## src/rtl/coh_noc_pkg.sv

```systemverilog
// Shared NoC types and widths for the crosspoint (XP) port blocks.
//   flit_t             : one flit as carried on the port
//   CREDIT_COUNT_WIDTH : width of credit / occupancy counters
//   XP_VC_ID_WIDTH     : width of VC identifiers on XP ports
package coh_noc_pkg;

  localparam int FLIT_WIDTH         = 32;
  localparam int CREDIT_COUNT_WIDTH = 4;
  localparam int XP_VC_ID_WIDTH     = 4;

  typedef logic [FLIT_WIDTH-1:0] flit_t;

endpackage

```

## src/rtl/xp_port_rx_vc_fifo.sv

```systemverilog
// Per-VC flit FIFO of the XP receive port.
// Ports:
//   clk, rst_n   clock, asynchronous active-low reset
//   push_i       write push_data_i at the write pointer
//   push_data_i  flit to write
//   pop_i        retire the head entry
//   flush_i      empty the FIFO at this edge (wins over push/pop)
//   head_o       flit at the read pointer
//   occ_o        number of entries held, 0..DEPTH
module xp_port_rx_vc_fifo
  import coh_noc_pkg::*;
#(
  parameter int DEPTH = 4
) (
  input  logic                          clk,
  input  logic                          rst_n,
  input  logic                          push_i,
  input  flit_t                         push_data_i,
  input  logic                          pop_i,
  input  logic                          flush_i,
  output flit_t                         head_o,
  output logic [CREDIT_COUNT_WIDTH-1:0] occ_o
);

  localparam int PW = (DEPTH > 1) ? $clog2(DEPTH) : 1;

  logic [PW-1:0]                 wr_q, rd_q;
  logic [CREDIT_COUNT_WIDTH-1:0] occ_q, occ_d;
  flit_t                         mem_q [DEPTH];

  function automatic logic [PW-1:0] ptr_inc(input logic [PW-1:0] p);
    return (p == PW'(DEPTH - 1)) ? '0 : p + 1'b1;
  endfunction

  always_comb begin
    occ_d = occ_q;
    if (flush_i) begin
      occ_d = '0;
    end else begin
      case ({push_i, pop_i})
        2'b10:   occ_d = occ_q + 1'b1;
        2'b01:   occ_d = occ_q - 1'b1;
        default: occ_d = occ_q;
      endcase
    end
  end

  always_ff @(posedge clk or negedge rst_n) begin
    if (!rst_n) begin
      wr_q  <= '0;
      rd_q  <= '0;
      occ_q <= '0;
    end else begin
      occ_q <= occ_d;
      if (flush_i) begin
        wr_q <= '0;
        rd_q <= '0;
      end else begin
        if (push_i) wr_q <= ptr_inc(wr_q);
        if (pop_i)  rd_q <= ptr_inc(rd_q);
      end
    end
  end

  // Storage is not reset; occupancy alone decides what is valid.
  always_ff @(posedge clk) begin
    if (push_i && !flush_i) mem_q[wr_q] <= push_data_i;
  end

  assign head_o = mem_q[rd_q];
  assign occ_o  = occ_q;

endmodule

```

## src/rtl/xp_port_rx.sv

```systemverilog
// XP router port receive buffer: per-VC flit FIFOs fed by a valid/ready
// upstream link, per-VC credit advertisement and flush, and a round-robin
// arbitrated single output towards the crossbar.
// Ports:
//   clk, rst_n            clock, asynchronous active-low reset
//   valid/ready/flit      upstream flit handshake
//   vc_id                 VC of incoming flit, credit query and flush
//   credit_count          free slots in VC vc_id
//   credit_return         flush VC vc_id
//   out_valid/out_ready   crossbar handshake, out_flit/out_vc its payload
// Optional (macro XP_PORT_RX_STATS_EN):
//   stat_accepted         wrapping count of accepted flits
//   stat_flushed          wrapping count of flits discarded by flush
module xp_port_rx
  import coh_noc_pkg::*;
#(
  parameter int NUM_VC   = 4,
  parameter int VC_DEPTH = 4
) (
  input  logic                          clk,
  input  logic                          rst_n,
  input  logic                          valid,
  output logic                          ready,
  input  flit_t                         flit,
  input  logic [XP_VC_ID_WIDTH-1:0]     vc_id,
  output logic [CREDIT_COUNT_WIDTH-1:0] credit_count,
  input  logic                          credit_return,
  output logic                          out_valid,
  input  logic                          out_ready,
  output flit_t                         out_flit,
  output logic [XP_VC_ID_WIDTH-1:0]     out_vc
`ifdef XP_PORT_RX_STATS_EN
  ,
  output logic [31:0]                   stat_accepted,
  output logic [31:0]                   stat_flushed
`endif
);

  if (VC_DEPTH < 1 || VC_DEPTH >= 2**CREDIT_COUNT_WIDTH) begin : g_bad_depth
    $error("xp_port_rx: VC_DEPTH must be in 1..2**CREDIT_COUNT_WIDTH-1");
  end
  if (NUM_VC < 1 || NUM_VC > 16) begin : g_bad_num_vc
    $error("xp_port_rx: NUM_VC must be in 1..16");
  end

  logic [CREDIT_COUNT_WIDTH-1:0] occ  [NUM_VC];
  flit_t                         head [NUM_VC];
  logic [NUM_VC-1:0]             push_v, pop_v, flush_v, nonempty;

  logic                          vc_ok;
  logic [CREDIT_COUNT_WIDTH-1:0] sel_occ;
  logic [XP_VC_ID_WIDTH-1:0]     rr_q, rr_d, lock_vc_q, lock_vc_d, grant;
  logic                          lock_q, lock_d, lock_hit, found;
  flit_t                         grant_flit;
  logic                          grant_flushed;

  assign vc_ok = 32'(vc_id) < NUM_VC;

  always_comb begin
    sel_occ = '0;
    for (int v = 0; v < NUM_VC; v++) begin
      if (vc_id == XP_VC_ID_WIDTH'(v)) sel_occ = occ[v];
    end
  end

  // ready looks at registered occupancy only, so a full VC that is being
  // popped this cycle still refuses the incoming flit.
  assign ready        = rst_n && vc_ok && !credit_return
                        && (sel_occ < CREDIT_COUNT_WIDTH'(VC_DEPTH));
  assign credit_count = (rst_n && vc_ok) ? CREDIT_COUNT_WIDTH'(VC_DEPTH) - sel_occ : '0;

  // Arbiter: hold a stalled grant, otherwise search from the VC after rr_q.
  always_comb begin
    lock_hit = 1'b0;
    found    = 1'b0;
    grant    = '0;
    for (int v = 0; v < NUM_VC; v++) begin
      nonempty[v] = (occ[v] != '0);
      if (lock_q && lock_vc_q == XP_VC_ID_WIDTH'(v) && nonempty[v]) lock_hit = 1'b1;
    end
    if (lock_hit) begin
      found = 1'b1;
      grant = lock_vc_q;
    end else begin
      for (int i = 1; i <= NUM_VC; i++) begin
        for (int v = 0; v < NUM_VC; v++) begin
          if (!found && nonempty[v]
              && ((int'(rr_q) + i == v) || (int'(rr_q) + i - NUM_VC == v))) begin
            found = 1'b1;
            grant = XP_VC_ID_WIDTH'(v);
          end
        end
      end
    end
  end

  always_comb begin
    grant_flit    = '0;
    grant_flushed = 1'b0;
    for (int v = 0; v < NUM_VC; v++) begin
      push_v[v]  = valid && ready && (vc_id == XP_VC_ID_WIDTH'(v));
      pop_v[v]   = out_valid && out_ready && (grant == XP_VC_ID_WIDTH'(v));
      flush_v[v] = credit_return && (vc_id == XP_VC_ID_WIDTH'(v));
      if (grant == XP_VC_ID_WIDTH'(v)) begin
        grant_flit    = head[v];
        grant_flushed = flush_v[v];
      end
    end
  end

  assign out_valid = rst_n && found;
  assign out_flit  = out_valid ? grant_flit : '0;
  assign out_vc    = out_valid ? grant : '0;

  always_comb begin
    rr_d      = (out_valid && out_ready) ? grant : rr_q;
    lock_d    = out_valid && !out_ready && !grant_flushed;
    lock_vc_d = grant;
  end

  always_ff @(posedge clk or negedge rst_n) begin
    if (!rst_n) begin
      rr_q      <= XP_VC_ID_WIDTH'(NUM_VC - 1);
      lock_q    <= 1'b0;
      lock_vc_q <= '0;
    end else begin
      rr_q      <= rr_d;
      lock_q    <= lock_d;
      lock_vc_q <= lock_vc_d;
    end
  end

  for (genvar g = 0; g < NUM_VC; g++) begin : g_vc
    xp_port_rx_vc_fifo #(.DEPTH(VC_DEPTH)) u_fifo (
      .clk         (clk),
      .rst_n       (rst_n),
      .push_i      (push_v[g]),
      .push_data_i (flit),
      .pop_i       (pop_v[g]),
      .flush_i     (flush_v[g]),
      .head_o      (head[g]),
      .occ_o       (occ[g])
    );
  end

`ifdef XP_PORT_RX_STATS_EN
  logic [31:0] acc_q, acc_d, fl_q, fl_d;

  // A flit popped in the same cycle as the flush was delivered, not dropped.
  always_comb begin
    acc_d = acc_q + {31'd0, |push_v};
    fl_d  = fl_q;
    for (int v = 0; v < NUM_VC; v++) begin
      if (flush_v[v]) fl_d = fl_q + 32'(occ[v]) - {31'd0, pop_v[v]};
    end
  end

  always_ff @(posedge clk or negedge rst_n) begin
    if (!rst_n) begin
      acc_q <= '0;
      fl_q  <= '0;
    end else begin
      acc_q <= acc_d;
      fl_q  <= fl_d;
    end
  end

  assign stat_accepted = acc_q;
  assign stat_flushed  = fl_q;
`endif

endmodule

```

## config.mk

```make
export PLATFORM = ihp-sg13g2
export DESIGN_NAME = xp_port_rx
export DESIGN_NICKNAME = d
export VERILOG_FILES = /design/src/rtl/coh_noc_pkg.sv /design/src/rtl/xp_port_rx_vc_fifo.sv /design/src/rtl/xp_port_rx.sv
export SDC_FILE = /design/constraint.sdc
export NUM_CORES = 1
export LEC_CHECK = 0
export ABC_CLOCK_PERIOD_IN_PS = 2100
export BUFFER_PORTS_ARGS = -buffer_cell sg13g2_buf_1
export CORE_ASPECT_RATIO = 0.7
export CORE_MARGIN = 20
export CORE_UTILIZATION = 41
export DETAILED_ROUTE_END_ITERATION = 10
export GPL_TIMING_DRIVEN = 0
export RECOVER_POWER = 100
export SLEW_MARGIN = 30
export SYNTH_ARGS = -nofsm -noshare
export SYNTH_HDL_FRONTEND = slang
export SYNTH_SLANG_ARGS = --single-unit
```

## constraint.sdc

```tcl
create_clock -name clk -period 2.1 [get_ports clk]
set_input_delay 0.21 -clock clk [delete_from_list [all_inputs] [get_ports clk]]
set_output_delay 0.21 -clock clk [all_outputs]
set_load 0.01 [all_outputs]
```

## ihp-sg13g2_excerpts/config.mk

```make
# From ihp-sg13g2/config.mk (excerpt)
# A value set with ?= is a default, which the design's own settings replace.
export DONT_USE_CELLS += \
sg13g2_lgcp_1 \
sg13g2_sighold \
sg13g2_slgcp_1 \
sg13g2_dfrbp_2
export CORE_MARGIN ?= 17.5
export PLACE_DENSITY ?= 0.65
export MIN_ROUTING_LAYER    ?= Metal2
export MAX_ROUTING_LAYER    ?= Metal5
```

## ihp-sg13g2_excerpts/tech.lef

```lef
# From ihp-sg13g2/lef/sg13g2_tech.lef (excerpt)
LAYER Metal2
  TYPE ROUTING ;
  DIRECTION VERTICAL ;
  PITCH 0.48 ;
  WIDTH 0.20 ;
END Metal2
LAYER Metal3
  TYPE ROUTING ;
  DIRECTION HORIZONTAL ;
  PITCH 0.42 ;
  WIDTH 0.20 ;
END Metal3
LAYER Metal4
  TYPE ROUTING ;
  DIRECTION VERTICAL ;
  PITCH 0.48 ;
  WIDTH 0.20 ;
END Metal4
LAYER Metal5
  TYPE ROUTING ;
  DIRECTION HORIZONTAL ;
  PITCH 0.42 ;
  WIDTH 0.20 ;
END Metal5
# From ihp-sg13g2/lef/sg13g2_stdcell.lef (excerpt)
SITE CoreSite
  CLASS CORE ;
  SIZE 0.48 BY 3.78 ;
END CoreSite
```

## ihp-sg13g2_excerpts/setRC.tcl

```tcl
# From ihp-sg13g2/setRC.tcl (excerpt)
# kohm/um and pF/um, for estimates until the routed wires are extracted.
set_layer_rc -layer Metal2 -resistance 2.53519E-03 -capacitance 1.69121E-04
set_layer_rc -layer Metal3 -resistance 1.54329E-03 -capacitance 1.82832E-04
set_layer_rc -layer Metal4 -resistance 6.31424E-04 -capacitance 1.66454E-04
set_layer_rc -layer Metal5 -resistance 6.84051E-04 -capacitance 8.57431E-05
set_wire_rc -signal -resistance 2.07259E-03 -capacitance 1.73072E-04
set_wire_rc -clock -resistance 2.48603E-03 -capacitance 1.44812E-04
```

## ihp-sg13g2_excerpts/cells.lib

```liberty
/* Excerpt of the cell library that the flow read, with its values unchanged. It holds, for a
   selection of cell families, the type with the most total area after synthesis of run 1. Some
   cells of the worst setup path after layout of run 1 are included. Some of that path's arcs have
   their delay table, with only the index points near the path's slews and loads. Everything else is
   left out. */
/* ihp-sg13g2/lib/sg13g2_stdcell_typ_1p20V_25C.lib */
library (sg13g2_stdcell_typ_1p20V_25C) {
  delay_model : table_lookup;
  capacitive_load_unit (1,pf);
  leakage_power_unit : "1pW";
  time_unit : "1ns";
  voltage_unit : "1V";
  input_threshold_pct_fall : 50;
  input_threshold_pct_rise : 50;
  nom_temperature : 25;
  nom_voltage : 1.2;
  output_threshold_pct_fall : 50;
  output_threshold_pct_rise : 50;
  slew_lower_threshold_pct_fall : 20;
  slew_lower_threshold_pct_rise : 20;
  slew_upper_threshold_pct_fall : 80;
  slew_upper_threshold_pct_rise : 80;
  operating_conditions (sg13g2_stdcell_typ_1p20V_25C) {
    process : 1;
    temperature : 25;
    voltage : 1.2;
  }
  lu_table_template (TIMING_DELAY_7x7ds1) {
    variable_1 : input_net_transition;
    variable_2 : total_output_net_capacitance;
  }
  cell (sg13g2_a21oi_2) {
    area : 14.5152;
    pin (Y) {
      direction : "output";
      function : "!((A1*A2)+B1)";
      timing () {
        related_pin : "A1";
        timing_sense : negative_unate;
        timing_type : combinational;
        cell_fall (TIMING_DELAY_7x7ds1) {
          index_1 ("0.0966, 0.174");
          index_2 ("0.001, 0.0468");
          values ( \
            "0.0637239, 0.17566", \
            "0.0806653, 0.212489" \
          );
        }
      }
    }
    pin (A1) {
      direction : "input";
      capacitance : 0.00581304;
    }
    pin (A2) {
      direction : "input";
      capacitance : 0.00608028;
    }
    pin (B1) {
      direction : "input";
      capacitance : 0.00564011;
    }
  }
  cell (sg13g2_buf_16) {
    area : 45.36;
    pin (X) {
      direction : "output";
      function : "A";
      timing () {
        related_pin : "A";
        timing_sense : positive_unate;
        timing_type : combinational;
        cell_rise (TIMING_DELAY_7x7ds1) {
          index_1 ("0.0186, 0.0966, 0.174");
          index_2 ("0.001, 0.3744");
          values ( \
            "0.0559696, 0.129942", \
            "0.09361, 0.168776", \
            "0.118026, 0.195208" \
          );
        }
      }
    }
    pin (A) {
      direction : "input";
      capacitance : 0.0170499;
    }
  }
  cell (sg13g2_buf_4) {
    area : 14.5152;
    cell_leakage_power : 337.354;
    pin (X) {
      direction : "output";
      function : "A";
    }
    pin (A) {
      direction : "input";
      capacitance : 0.00370215;
    }
  }
  cell (sg13g2_dfrbpq_1) {
    area : 48.9888;
    cell_leakage_power : 510.516;
    pin (Q) {
      direction : "output";
      function : "IQ";
    }
    pin (CLK) {
      direction : "input";
      capacitance : 0.00276968;
    }
    pin (D) {
      direction : "input";
      capacitance : 0.00141962;
    }
    pin (RESET_B) {
      direction : "input";
      capacitance : 0.00508666;
    }
    ff (IQ,IQN) {
      clear : "RESET_B'";
      clocked_on : "CLK";
      next_state : "D";
    }
  }
  cell (sg13g2_mux2_1) {
    area : 18.144;
    cell_leakage_power : 246.339;
    pin (X) {
      direction : "output";
      function : "(!S*A0)+(S*A1)";
    }
    pin (A0) {
      direction : "input";
      capacitance : 0.00278055;
    }
    pin (A1) {
      direction : "input";
      capacitance : 0.00288461;
    }
    pin (S) {
      direction : "input";
      capacitance : 0.00505031;
    }
  }
  cell (sg13g2_mux2_2) {
    area : 19.9584;
    pin (X) {
      direction : "output";
      function : "(!S*A0)+(S*A1)";
      timing () {
        related_pin : "A0";
        timing_sense : positive_unate;
        timing_type : combinational;
        cell_fall (TIMING_DELAY_7x7ds1) {
          index_1 ("0.0186, 0.0966, 0.174");
          index_2 ("0.001, 0.0468");
          values ( \
            "0.117344, 0.205617", \
            "0.150593, 0.239095", \
            "0.178231, 0.268842" \
          );
        }
      }
    }
    pin (A0) {
      direction : "input";
      capacitance : 0.00277208;
    }
    pin (A1) {
      direction : "input";
      capacitance : 0.00287527;
    }
    pin (S) {
      direction : "input";
      capacitance : 0.00504218;
    }
  }
  cell (sg13g2_or4_1) {
    area : 14.5152;
    pin (X) {
      direction : "output";
      function : "(A+B+C+D)";
      timing () {
        related_pin : "A";
        timing_sense : positive_unate;
        timing_type : combinational;
        cell_fall (TIMING_DELAY_7x7ds1) {
          index_1 ("0.0186, 0.0966, 0.174");
          index_2 ("0.001, 0.0234");
          values ( \
            "0.186325, 0.273292", \
            "0.21251, 0.299456", \
            "0.231399, 0.318971" \
          );
        }
      }
    }
    pin (A) {
      direction : "input";
      capacitance : 0.00258785;
    }
    pin (B) {
      direction : "input";
      capacitance : 0.00249715;
    }
    pin (C) {
      direction : "input";
      capacitance : 0.00246439;
    }
    pin (D) {
      direction : "input";
      capacitance : 0.00238229;
    }
  }
}
```

**Word level (Yosys, flattened, before mapping)**

Memory sizes are Yosys's and may differ from the RTL's.
Cells that the tools add are included.

- Add/sub/neg operators: 25
- Mux-type cells: 107
- Equality and inequality tests: 49
- Reduce and logical (&&, ||, !) cells: 128
- Magnitude comparators: 2

Operators with widths:

| operator | number |
|---|---|
| 32-bit by 3-bit == test with 1-bit output, second input constant | 8 |
| 32-bit logical NOT | 8 |
| 32-bit two-way mux | 5 |
| 32-bit by 2-bit == test with 1-bit output, second input constant | 4 |
| 4-bit two-way mux | 25 |
| 1-bit logical AND | 63 |
| 1-bit two-way mux | 49 |
| 6-bit by 3-bit == test with 1-bit output, second input constant | 8 |
| 2-bit two-way mux | 24 |
| 4-bit case mux with 2 select lines | 4 |
| 2-bit == test, second input constant | 12 |
| 4-bit by 2-bit == test with 1-bit output, second input constant | 6 |
| 6-bit by 2-bit == test with 1-bit output, second input constant | 4 |
| 5-bit by 3-bit subtractor with 6-bit output, second input constant | 4 |
| 1-bit logical NOT | 22 |
| 2-bit by 1-bit adder with 2-bit output, second input constant | 8 |
| 4-bit by 1-bit adder with 4-bit output, second input constant | 4 |
| 1-bit logical OR | 16 |
| 2-bit nonzero test | 8 |
| 4-bit nonzero test | 4 |
| 4-bit by 1-bit subtractor with 4-bit output, second input constant | 4 |
| 4-bit by 1-bit == test with 1-bit output, second input constant | 3 |
| 4-bit logical NOT | 3 |
| 3-bit nonzero test | 4 |
| other kinds (6) | 11 |

- Memories kept: 4
- Flip-flop bits (word level): 41
- Output and inout port bits: 42
- Logic and storage cells: 330
- Bits in writable memories: 512

Memory list:

| name | words | bits a word | read ports | clocked after Yosys merged registers in | wr ports | line | text |
|---|---|---|---|---|---|---|---|
| g_vc[0].u_fifo.mem_q | 4 | 32 | 1 | 0 | 1 | xp_port_rx_vc_fifo.sv:29 | `flit_t mem_q [DEPTH];` |
| g_vc[1].u_fifo.mem_q | 4 | 32 | 1 | 0 | 1 | xp_port_rx_vc_fifo.sv:29 |  |
| g_vc[2].u_fifo.mem_q | 4 | 32 | 1 | 0 | 1 | xp_port_rx_vc_fifo.sv:29 |  |
| g_vc[3].u_fifo.mem_q | 4 | 32 | 1 | 0 | 1 | xp_port_rx_vc_fifo.sv:29 |  |

**Logic depth before layout (Yosys ltp)**

Gate-level depths: netlist of run 1.

- Depth in word-level cells: 90
- Gate-level depth with buffers: 14
- Gate-level depth less buffers: 8

**Cells and area by module**

Synthesis of run 1 repeated with hierarchy kept, for this count alone.

- Cells, all modules: 1669
- Area, all modules: 47316.3 sq um

By module, submodules not included:

| module | area an instance (sq um) | instances | cells an instance |
|---|---|---|---|
| xp_port_rx_vc_fifo at g_vc[1].u_fifo ... | 11049.7 | 2 | 358 |
| xp_port_rx_vc_fifo at g_vc[0].u_fifo ... | 11006.1 | 2 | 354 |
| xp_port_rx | 3204.8 | 1 | 245 |

**Least setup slack after synthesis of run 1**

OpenSTA, ideal clock, no wires.

- Kind: register to output
- Start point: register g_vc[0].u_fifo.occ_q[3]
- End point: output port out_flit[13]
- Arrival time: 1.541 ns
- Required time: 1.890 ns
- Cell stages (with the launch flop): 15
- Buffers on the path: 6
- Path slack: 0.349 ns
- Cell sequence: dfrbpq_1 > buf_4 > or4_1 > buf_4 > mux2_2 > a22oi_1 > buf_4 > mux2_2 > buf_8 > inv_4 > nor3_1 > buf_4 > buf_8 > a22oi_1 > a21oi_1

- Longest elaborated chain between the ends: 85

Ends and longest elaborated chain:

| what | line | text |
|---|---|---|
| start, declared | xp_port_rx_vc_fifo.sv:28 | `logic [CREDIT_COUNT_WIDTH-1:0] occ_q, occ_d;` |
| start signal, assigned | xp_port_rx_vc_fifo.sv:52 | `occ_q <= '0;` |
| start signal, assigned | xp_port_rx_vc_fifo.sv:54 | `occ_q <= occ_d;` |
| 4-bit nonzero test (*) | xp_port_rx.sv:78 | `nonempty[v] = (occ[v] != '0);` |
| 1-bit logical AND | xp_port_rx.sv:88 | `&& ((int'(rr_q) + i == v) \|\| (int'(rr_q) + i - NUM_VC == v))) begin` |
| 1-bit two-way mux | xp_port_rx.sv:87 | `if (!found && nonempty[v]` |
| 1-bit two-way mux | xp_port_rx.sv:81 | `if (lock_hit) begin` |
| 1-bit logical NOT | xp_port_rx.sv:87 |  |
| 1-bit logical AND | xp_port_rx.sv:87 |  |
| 1-bit logical AND | xp_port_rx.sv:88 |  |
| 1-bit two-way mux | xp_port_rx.sv:87 |  |
| (+68 left out) | - |  |
| 1-bit logical AND | xp_port_rx.sv:88 |  |
| 4-bit two-way mux | xp_port_rx.sv:87 |  |
| 4-bit two-way mux (*) | xp_port_rx.sv:81 |  |
| named net grant[1] | xp_port_rx.sv:52 | `logic [XP_VC_ID_WIDTH-1:0] rr_q, rr_d, lock_vc_q, lock_vc_d, grant;` |
| 4-bit logical NOT | xp_port_rx.sv:104 | `if (grant == XP_VC_ID_WIDTH'(v)) begin` |
| 32-bit two-way mux (3 in series) | xp_port_rx.sv:104 |  |
| 32-bit two-way mux (*) | xp_port_rx.sv:104 |  |
| 32-bit two-way mux (*) | xp_port_rx.sv:112 | `assign out_flit = out_valid ? grant_flit : '0;` |
| end, declared | xp_port_rx.sv:30 | `output flit_t out_flit,` |

Mark *: on every way through the listed nets, which the timed path passes. The rest lies on a longest branch. The select of a mux whose other input is x is not followed.

**Final worst setup path of run 1**

- Start point: register g_vc[2].u_fifo.occ_q[0]
- End point: output port out_flit[8]

- Longest elaborated chain between the ends: 76

Ends and longest elaborated chain:

| what | line |
|---|---|
| start, declared | xp_port_rx_vc_fifo.sv:28 |
| start signal, assigned | xp_port_rx_vc_fifo.sv:52 |
| start signal, assigned | xp_port_rx_vc_fifo.sv:54 |
| 4-bit nonzero test (*) | xp_port_rx.sv:78 |
| 1-bit logical AND | xp_port_rx.sv:87 |
| 1-bit logical AND | xp_port_rx.sv:88 |
| 1-bit two-way mux | xp_port_rx.sv:87 |
| 1-bit two-way mux | xp_port_rx.sv:81 |
| 1-bit logical NOT | xp_port_rx.sv:87 |
| 1-bit logical AND | xp_port_rx.sv:87 |
| 1-bit logical AND | xp_port_rx.sv:88 |
| (+59 left out) | - |
| 1-bit logical AND | xp_port_rx.sv:88 |
| 4-bit two-way mux | xp_port_rx.sv:87 |
| 4-bit two-way mux (*) | xp_port_rx.sv:81 |
| named net grant[1] | xp_port_rx.sv:52 |
| 4-bit logical NOT | xp_port_rx.sv:104 |
| 32-bit two-way mux (3 in series) | xp_port_rx.sv:104 |
| 32-bit two-way mux (*) | xp_port_rx.sv:104 |
| 32-bit two-way mux (*) | xp_port_rx.sv:112 |

Marked as above.

**Cells and area after synthesis of run 1, for the excerpt's cell types**

Instances and area:

| library cell | number | area (sq um) |
|---|---|---|
| dfrbpq_1 | 549 | 26894.9 |
| mux2_1 | 534 | 9688.9 |
| buf_4 | 66 | 958.0 |
| or4_1 | 7 | 101.6 |
| mux2_2 | 3 | 59.9 |
| a21oi_2 | 1 | 14.5 |
| other types (35) | 698 | 10342.7 |
| total | 1858 | 48060.4 |

**Slew, load and delay along the final worst setup path of run 1**

Loads are pin plus wire capacitance. Wire resistance can move a delay away from a plain table lookup.

- Kind: register to output
- Clock arrival at the launching flip-flop: 0.3282 ns

Arc by arc:

| library cell | timing arc | edge in and out | wire delay to the input (ns) | slew at the input (ns) | output load (pF) | arc delay (ns) |
|---|---|---|---|---|---|---|
| dfrbpq_2 | CLK->Q | rise->fall | 0.0000 | 0.0268 | 0.0095 | 0.1824 |
| buf_8 | A->X | fall->fall | 0.0001 | 0.0285 | 0.0265 | 0.0767 |
| or4_1 | A->X | fall->fall | 0.0003 | 0.0252 | 0.0199 | 0.2616 |
| mux2_2 | A0->X | fall->fall | 0.0005 | 0.0998 | 0.0108 | 0.1706 |
| a22oi_1 | A2->Y | fall->rise | 0.0002 | 0.0477 | 0.0088 | 0.1184 |
| buf_4 | A->X | rise->rise | 0.0001 | 0.1127 | 0.0213 | 0.1356 |
| mux2_2 | S->X | rise->fall | 0.0001 | 0.0409 | 0.0116 | 0.1876 |
| buf_8 | A->X | fall->fall | 0.0002 | 0.0485 | 0.0463 | 0.0929 |
| inv_8 | A->Y | fall->rise | 0.0014 | 0.0325 | 0.0312 | 0.0304 |
| buf_16 | A->X | rise->rise | 0.0008 | 0.0250 | 0.0171 | 0.0622 |
| nor3_2 | C->Y | rise->fall | 0.0002 | 0.0186 | 0.0110 | 0.0335 |
| buf_8 | A->X | fall->fall | 0.0001 | 0.0467 | 0.0528 | 0.0940 |
| buf_16 | A->X | fall->fall | 0.0022 | 0.0351 | 0.0414 | 0.0779 |
| buf_16 | A->X | fall->fall | 0.0012 | 0.0239 | 0.0796 | 0.0783 |
| a22oi_1 | B2->Y | fall->rise | 0.0006 | 0.0298 | 0.0117 | 0.1167 |
| a21oi_2 | A1->Y | rise->fall | 0.0002 | 0.1343 | 0.0328 | 0.1556 |
| buf_2 | A->X | fall->fall | 0.0018 | 0.1262 | 0.0123 | 0.1221 |

- Arrival time: 2.3349 ns
- Required time: 1.8900 ns
- Path slack: -0.4449 ns

==> metrics.md, run 1 <==
| Metric | Value |
|---|---|
| Worst Min Path Start | flit[27] |
| DR vias/cell | 6.20 |
| Cell count after synthesis | 1858 |
| Max cap viols | 0 |
| Worst Hold Margin | 149 ps |
| Number of synthesis warnings | 1 |
| Upper clock frequency limit | 393 MHz |
| Setup slack after placement | -974 ps |
| Final clock skew | 11.1 ps |
| Unique masters post-synth | 41 |
| Clock buffers created by TritonCTS | 86 |
| Synthesis-stage register bit count | 549 |
| Final cell count without fillers | 2732 |
| Crit start category | flip-flop |
| Placed wire-length estimate after detailed placement | 85700 um |
| Overall overflow remaining after global route | 0 |
| Total die area | 147000 um2 |
| Total number of nets in the final design | 2763 |
| Post-Route Utilization | 0.518 |
| Ratio of cells with drive above 1 in the final layout | 0.157 |
| Count of final max-slew check failures | 0 |
| Master of the slowest instance on the critical path | or4_1 |
| Effective utilization at floorplan | 0.415 |
| Worst reg-to-reg path cell count | 13 |
| CTS Sinks | 549 |
| Status | finished with violations |
| GRT Util Overall | 0.0977 |
| Width of the die | 449 um |
| Initial drt markers | 1024 |
| Routed vias | 16900 |
| Wire length of the first global-routing pass | 158000 um |
| Endpoint of the lowest-slack register-to-register path | g_vc[3].u_fifo.mem_q[1][30] |
| Sort of element at the end of the critical path | output pin |
| Worst Setup Slack, final | -445 ps |
| Clock tree buffer depth | 3 |
| Final estimated routing congestion in global placement | 0.477 |
| Maximum VDD drop | 0.00928 V |
| Count of buffers from port buffering | 45 |
| Row count | 75 |
| Tightest Pin Transition | 552 ps |
| Number of endpoints with negative hold slack in the final report | 0 |
| Max-fanout violation count | 1 |
| Max incr delay on CP | 260 ps |
| Terminating pin of the worst hold path | g_vc[1].u_fifo.mem_q[3][27] |
| Avg Cell Area, Syn | 25.9 um2 |
| Filler cell count | 5953 |
| Clock-pin slew on the worst setup and hold paths | 30 ps |
| Number of placed instances, taps included | 2553 |
| Internal reg-to-reg setup slack | -60 ps |
| Worst Hold Depth | 2 |
| Area of the mapped netlist | 48100 um2 |
| DRC Markers | 0 |
| Setup_tns | -95870 ps |
| Kind of path behind the tightest hold check | input pin to flip-flop |
| Portion of the clock cycle consumed by the worst path in the final layout | 1.21 |
| Number of antenna violations at the first check in global routing | 1 |
| Vert. Die Dim | 326 um |
| FF/Latch Area | 26900 um2 |
| Total setup violations reported at the end of the flow | 479 |
| Buffer type at the clock tree root | buf_16 |
| TritonCTS clock tree | done |
| Area growth from synthesis to final layout | 24.9% |
| Worst-Skew Late Latency | 330 ps |
| Level count of the clock H-tree | 4 |
| Antenna Nets Post-Route | 0 |
| Unrepaired setup endpoints after global routing | yes |
| Diode insertion count for antenna repair | 0 |
| Top-level port count | 83 |
| Final routed wirelength across all metal layers | 113000 um |
| Worst reg2reg startpoint | g_vc[1].u_fifo.occ_o[3] |
| Core Area | 116000 um2 |
| Top_reg_cell synth | dfrbpq_1 |
| Share of the yosys chip area belonging to registers | 0.560 |
| Area of the multi-input gates | 18600 um2 |
| Static leakage | 3970 nW |
| Class of the most critical setup path | flip-flop to output pin |
| Required time of the critical path | 1890 ps |
| Max transition margin | 0.780 |
| Data arrival time of the critical path | 2330 ps |
| Cell chain of the critical path | buf_8 > or4_1 > mux2_2 > a22oi_1 > buf_4 > mux2_2 > buf_8 > inv_8 > buf_16 > nor3_2 > buf_8 > buf_16 > buf_16 > a22oi_1 > a21oi_2 > buf_2 |
| Number of search-and-repair iterations in the first detailed-routing pass | 4 |
| Top fanout value on the critical path | 8 |
| Pin count of the biggest net entering global routing | 17 |
| Violations in the final reports | fanout limit, setup timing |
| Power density over the cells | 596 nW/um2 |
| Number of well taps | 0 |
| Vias in the first global route | 18200 |
| Min cycle time layout | 2540 ps |
| Wire per inst | 41.2 um |
power by group:
group / switching, mW / internal, mW
registers: 0.219 / 14.7
clock network: 3.32 / 6.74
logic: 4.55 / 6.26
registers in the layout (all words and copies together), names as in the netlist:
signal             flops
g_vc.u_fifo.mem_q    512
g_vc.u_fifo.occ_o     16
g_vc.u_fifo.rd_q       8
g_vc.u_fifo.wr_q       8
lock_vc_q              2
rr_q                   2
lock_q                 1
per-layer routing:
layer,GRT usage,wire length (um),vias up
Metal1,-,-,8537
Metal5,0,122,-
Metal3,0.179,55900,349
Metal4,0.00231,2580,12
Metal2,0.212,54000,8038
cells in the final DEF, fill, tap and decap left out, drive strengths merged, types with 31 or more instances in the layout:
cell,count
nand2,31
o21ai,41
tiehi,512
buf,610
nor2,38
a22oi,32
mux4,128
dfrbpq,549
nand3,32
a21oi,47
mux2,537
metrics by stage:
stage | instance area (um2) | power [mW]
after CTS | 59600 | 35.3
after floorplan | 51800 | 20.1
after detailed placement | 53100 | 22.6
after global placement | 52100 | 22.3
after global routing | 60000 | 36.6
final | 60000 | 35.8
cells in the mapped netlist, drive strengths merged, types with 11 or more instances:
master / count / area share
buf: 248 / 0.053
and3: 22 / 0.0058
nand3: 32 / 0.0060
and2: 16 / 0.0030
a22oi: 32 / 0.0072
mux4: 128 / 0.10
a21o: 16 / 0.0042
nor2b: 13 / 0.0025
o21ai: 41 / 0.0077
nand2: 31 / 0.0048
xnor2: 16 / 0.0048
nand2b: 11 / 0.0022
mux2: 537 / 0.20
dfrbpq: 549 / 0.56
a21oi: 47 / 0.0090
inv: 17 / 0.0021
nor2: 38 / 0.0058
worst max path at each step:
stage | start | depth (start not counted) | endpoint
finish | g_vc[2].u_fifo.occ_o[0] | 16 | out_flit[8]
global route | g_vc[2].u_fifo.occ_o[0] | 16 | out_flit[8]
CTS | g_vc[3].u_fifo.occ_o[1] | 17 | out_flit[8]
detailed placement | rst_n | 14 | out_flit[18]
global placement | rst_n | 10 | g_vc[0].u_fifo.mem_q[0][22]
floorplan | g_vc[0].u_fifo.occ_o[3] | 14 | out_flit[13]
critical path: cells and delay by family (launching register included):
kind | cells | cell delay (ps)
flip-flops | 1 | 180
AND/OR/NAND/NOR | 2 | 290
buffers and inverters | 9 | 770
multiplexers | 2 | 360
AO/OA/AOI/OAI | 3 | 400
cell type report:
class / count / area share
flip-flops and latches: 549 / 0.448
multi-input cells: 1042 / 0.310
clock buffers: 98 / 0.0737
tie cells: 514 / 0.0621
repair buffers: 277 / 0.0583
plain buffers: 235 / 0.0455
inverters: 17 / 0.00187
what timing repair did:
| item | 4_1_cts | 5_1_grt |
|---|---|---|
| gates cloned | 0 | 0 |
| pin swaps | 52 | 56 |
| hold buffers | 0 | 0 |
| gates resized for setup | 274 | 75 |
| endpoints found under the setup margin | 385 | 356 |
| setup buffers | 79 | 28 |
cell families (layout without fill, tap and decap cells):
logic type / after synthesis / after routing / share of synthesized area
DFF: 549 / 549 / 0.560
xor gates and xnor gates: 19 / 19 / 0.00574
other: 2 / 514 / 0.000302
and+or+nand+nor: 212 / 212 / 0.0434
muxes: 665 / 665 / 0.304
AOI/OAI and AO/OA: 146 / 146 / 0.0312
buffers and inverters: 265 / 627 / 0.0555
(Power assumes the default switching activity.)
==> inputs of run 2 (changes only) <==
CORE_ASPECT_RATIO = default   (was 0.7)
==> run 2 against run 1 <==
Net effect: the flow still finishes with violations (fanout limit, setup timing); combinational power down 6%; via count up 1.6%; setup slack better by 98 ps; register-to-register slack better by 140 ps; worst hold slack worse by 1.9 ps; count of clock-buffer cells in the layout unchanged; flip-flop and latch count unchanged; core utilization up 0.33 points; routed wire length about the same; non-clock buffer count down 2; fmax up 4.0%; cell count unchanged; critical path type unchanged; critical endpoint is now out_flit[0]; highest routed layer unchanged.
==> metrics.md, run 2 (synthesis results as in run 1) <==
| Metric | Value |
|---|---|
| Overall overflow remaining after global route | 0 |
| Status | finished with violations |
| Initial drt markers | 1043 |
| Post-Route Utilization | 0.521 |
| Top fanout value on the critical path | 6 |
| CTS Sinks | 549 |
| Most common cell after layout, fill and taps aside | dfrbpq_1 |
| Maximum VDD drop | 0.0106 V |
| Level count of the clock H-tree | 4 |
| Required time of the critical path | 1890 ps |
| Crit start category | flip-flop |
| Upper clock frequency limit | 409 MHz |
| Number of search-and-repair iterations in the first detailed-routing pass | 5 |
| Tightest Pin Transition | 560 ps |
| Sort of element at the end of the critical path | output pin |
| Max incr delay on CP | 220 ps |
| Share of total power in sequential cells | 0.425 |
| Wire length of the first global-routing pass | 159000 um |
| Max-fanout violation count | 2 |
| Cell chain of the critical path | buf_8 > or4_1 > buf_1 > nor2_1 > a21o_1 > mux2_2 > inv_8 > buf_16 > nor3_2 > buf_8 > buf_1 > buf_8 > a22oi_1 > a21oi_2 > buf_2 |
| Switching power as a share of total power | 0.227 |
| Most used cell, CP | buf_8 |
| Effective utilization at floorplan | 0.418 |
| Net load switching power | 7.96 mW |
| Class of the most critical setup path | flip-flop to output pin |
| Number of well taps | 0 |
| Worst Setup Slack, final | -347 ps |
| Row count | 89 |
| Worst Hold Margin | 147 ps |
| Max transition margin | 0.777 |
| Ratio of cells with drive above 1 in the final layout | 0.152 |
| Share of power burned in combinational logic | 0.290 |
| Worst reg2reg startpoint | g_vc[0].u_fifo.occ_o[3] |
| Number of endpoints with negative hold slack in the final report | 0 |
| Worst reg-to-reg path cell count | 13 |
| Total die area | 146000 um2 |
| Width of the die | 382 um |
| Endpoint of the lowest-slack register-to-register path | g_vc[3].u_fifo.mem_q[2][17] |
| Total number of nets in the final design | 2761 |
| Final cell count without fillers | 2732 |
| Static leakage | 3920 nW |
| Final clock skew | 10.0 ps |
| Total setup violations reported at the end of the flow | 33 |
| Violations in the final reports | fanout limit, setup timing |
| Proportion of power drawn by the clock network | 0.285 |
| Count of buffers from port buffering | 45 |
| Core Area | 115000 um2 |
| Max cap viols | 0 |
| GRT Util Overall | 0.0985 |
| Leading cell types in the layout, fill and taps excluded | dfrbpq_1, mux2_1, tiehi |
| Wire per inst | 41.2 um |
| Pin count of the biggest net entering global routing | 17 |
| Placed wire-length estimate after detailed placement | 85500 um |
| Category of cells accounting for the largest share of critical-path delay | buffers and inverters |
| Number of placed instances, taps included | 2554 |
| Portion of the clock cycle consumed by the worst path in the final layout | 1.17 |
| Top-level port count | 83 |
| Count of buffering cells on the critical path with inverters included | 8 |
| Largest register by flop count | g_vc.u_fifo.mem_q |
| TritonCTS clock tree | done |
| Min cycle time layout | 2450 ps |
| Internal reg-to-reg setup slack | 80 ps |
| Vert. Die Dim | 382 um |
| Buffer type at the clock tree root | buf_16 |
| Unrepaired setup endpoints after global routing | yes |
| Number of antenna violations at the first check in global routing | 1 |
| Worst Min Path Start | flit[15] |
| Antenna Nets Post-Route | 0 |
| Terminating pin of the worst hold path | g_vc[1].u_fifo.mem_q[2][15] |
| Clock buffers created by TritonCTS | 86 |
| Power density over the cells | 587 nW/um2 |
| Clock tree buffer depth | 3 |
| DR vias/cell | 6.30 |
| Routed vias | 17200 |
| Area growth from synthesis to final layout | 24.7% |
| Worst-Skew Late Latency | 340 ps |
| Worst Hold Depth | 2 |
| Master of the slowest instance on the critical path | or4_1 |
| Data arrival time of the critical path | 2240 ps |
| Kind of path behind the tightest hold check | input pin to flip-flop |
| Final routed wirelength across all metal layers | 113000 um |
| Max reg flops | 512 |
| Clock-pin slew on the worst setup and hold paths | 20 ps |
| Cell-internal power | 27.2 mW |
| DRC Markers | 0 |
| Count of final max-slew check failures | 0 |
| Vias in the first global route | 18200 |
| Final estimated routing congestion in global placement | 0.478 |
## run 2: metrics by stage
stage                     area (um2)  setup slack, ps  power, mW  setup TNS (ps)
after CTS                      59400             -429       34.8          -12150
final                          59900             -347       35.2           -8390
after floorplan                51800              349       20.1               0
after global routing           59900             -514       36.0          -19530
after detailed placement       53100             -955       22.7         -238240
after global placement         52100             -753       22.3         -342540
## run 2: how the worst max path moves through the flow
| stage | cells past startpoint | endpoint | slack [ps] | from |
|---|---|---|---|---|
| after floorplan | 14 | out_flit[13] | 350 | g_vc[0].u_fifo.occ_o[3] |
| after global placement | 11 | g_vc[1].u_fifo.mem_q[1][16] | -750 | rst_n |
| after detailed placement | 9 | out_flit[30] | -950 | g_vc[2].u_fifo.rd_q[0] |
| after CTS | 16 | out_flit[14] | -430 | g_vc[2].u_fifo.occ_o[0] |
| after global routing | 15 | out_flit[0] | -510 | g_vc[2].u_fifo.occ_o[0] |
| final | 15 | out_flit[0] | -350 | g_vc[2].u_fifo.occ_o[0] |
## run 2: final cells by class
class / count / area, um2
sequential: 549 / 26900
clock buffer: 98 / 4420
tie: 514 / 3730
timing repair buffer: 282 / 3380
fill: 5825 / 55100
multi-input combinational: 1042 / 18700
buffer: 228 / 2660
inverter: 17 / 116
antenna: 2 / 10.9
## run 2: power groups by stage
stage                     clock network [mW]  logic [mW]  registers [mW]
after floorplan                            0        5.27            14.9
after CTS                               10.1        9.84            14.9
after global placement                     0        7.40            14.9
final                                   10.0        10.2            14.9
after global routing                    10.4        10.6            15.0
after detailed placement                   0        7.81            14.9
## run 2: what timing repair did
item                                    CTS  global route
endpoints found under the setup margin  357           352
setup buffers                            63            38
gates resized for setup                 272            53
pin swaps                                42            47
hold buffers                              0             0
gates cloned                              0             0
## run 2: routing by layer
| metal | GRT usage | up-vias | wire length (um) | share of wire |
|---|---|---|---|---|
| Metal1 | - | 8533 | - | - |
| Metal2 | 0.236 | 8213 | 58100 | 0.52 |
| Metal3 | 0.162 | 441 | 50300 | 0.45 |
| Metal4 | 0.00362 | 13 | 4050 | 0.036 |
| Metal5 | 0 | - | 113 | 0.0010 |
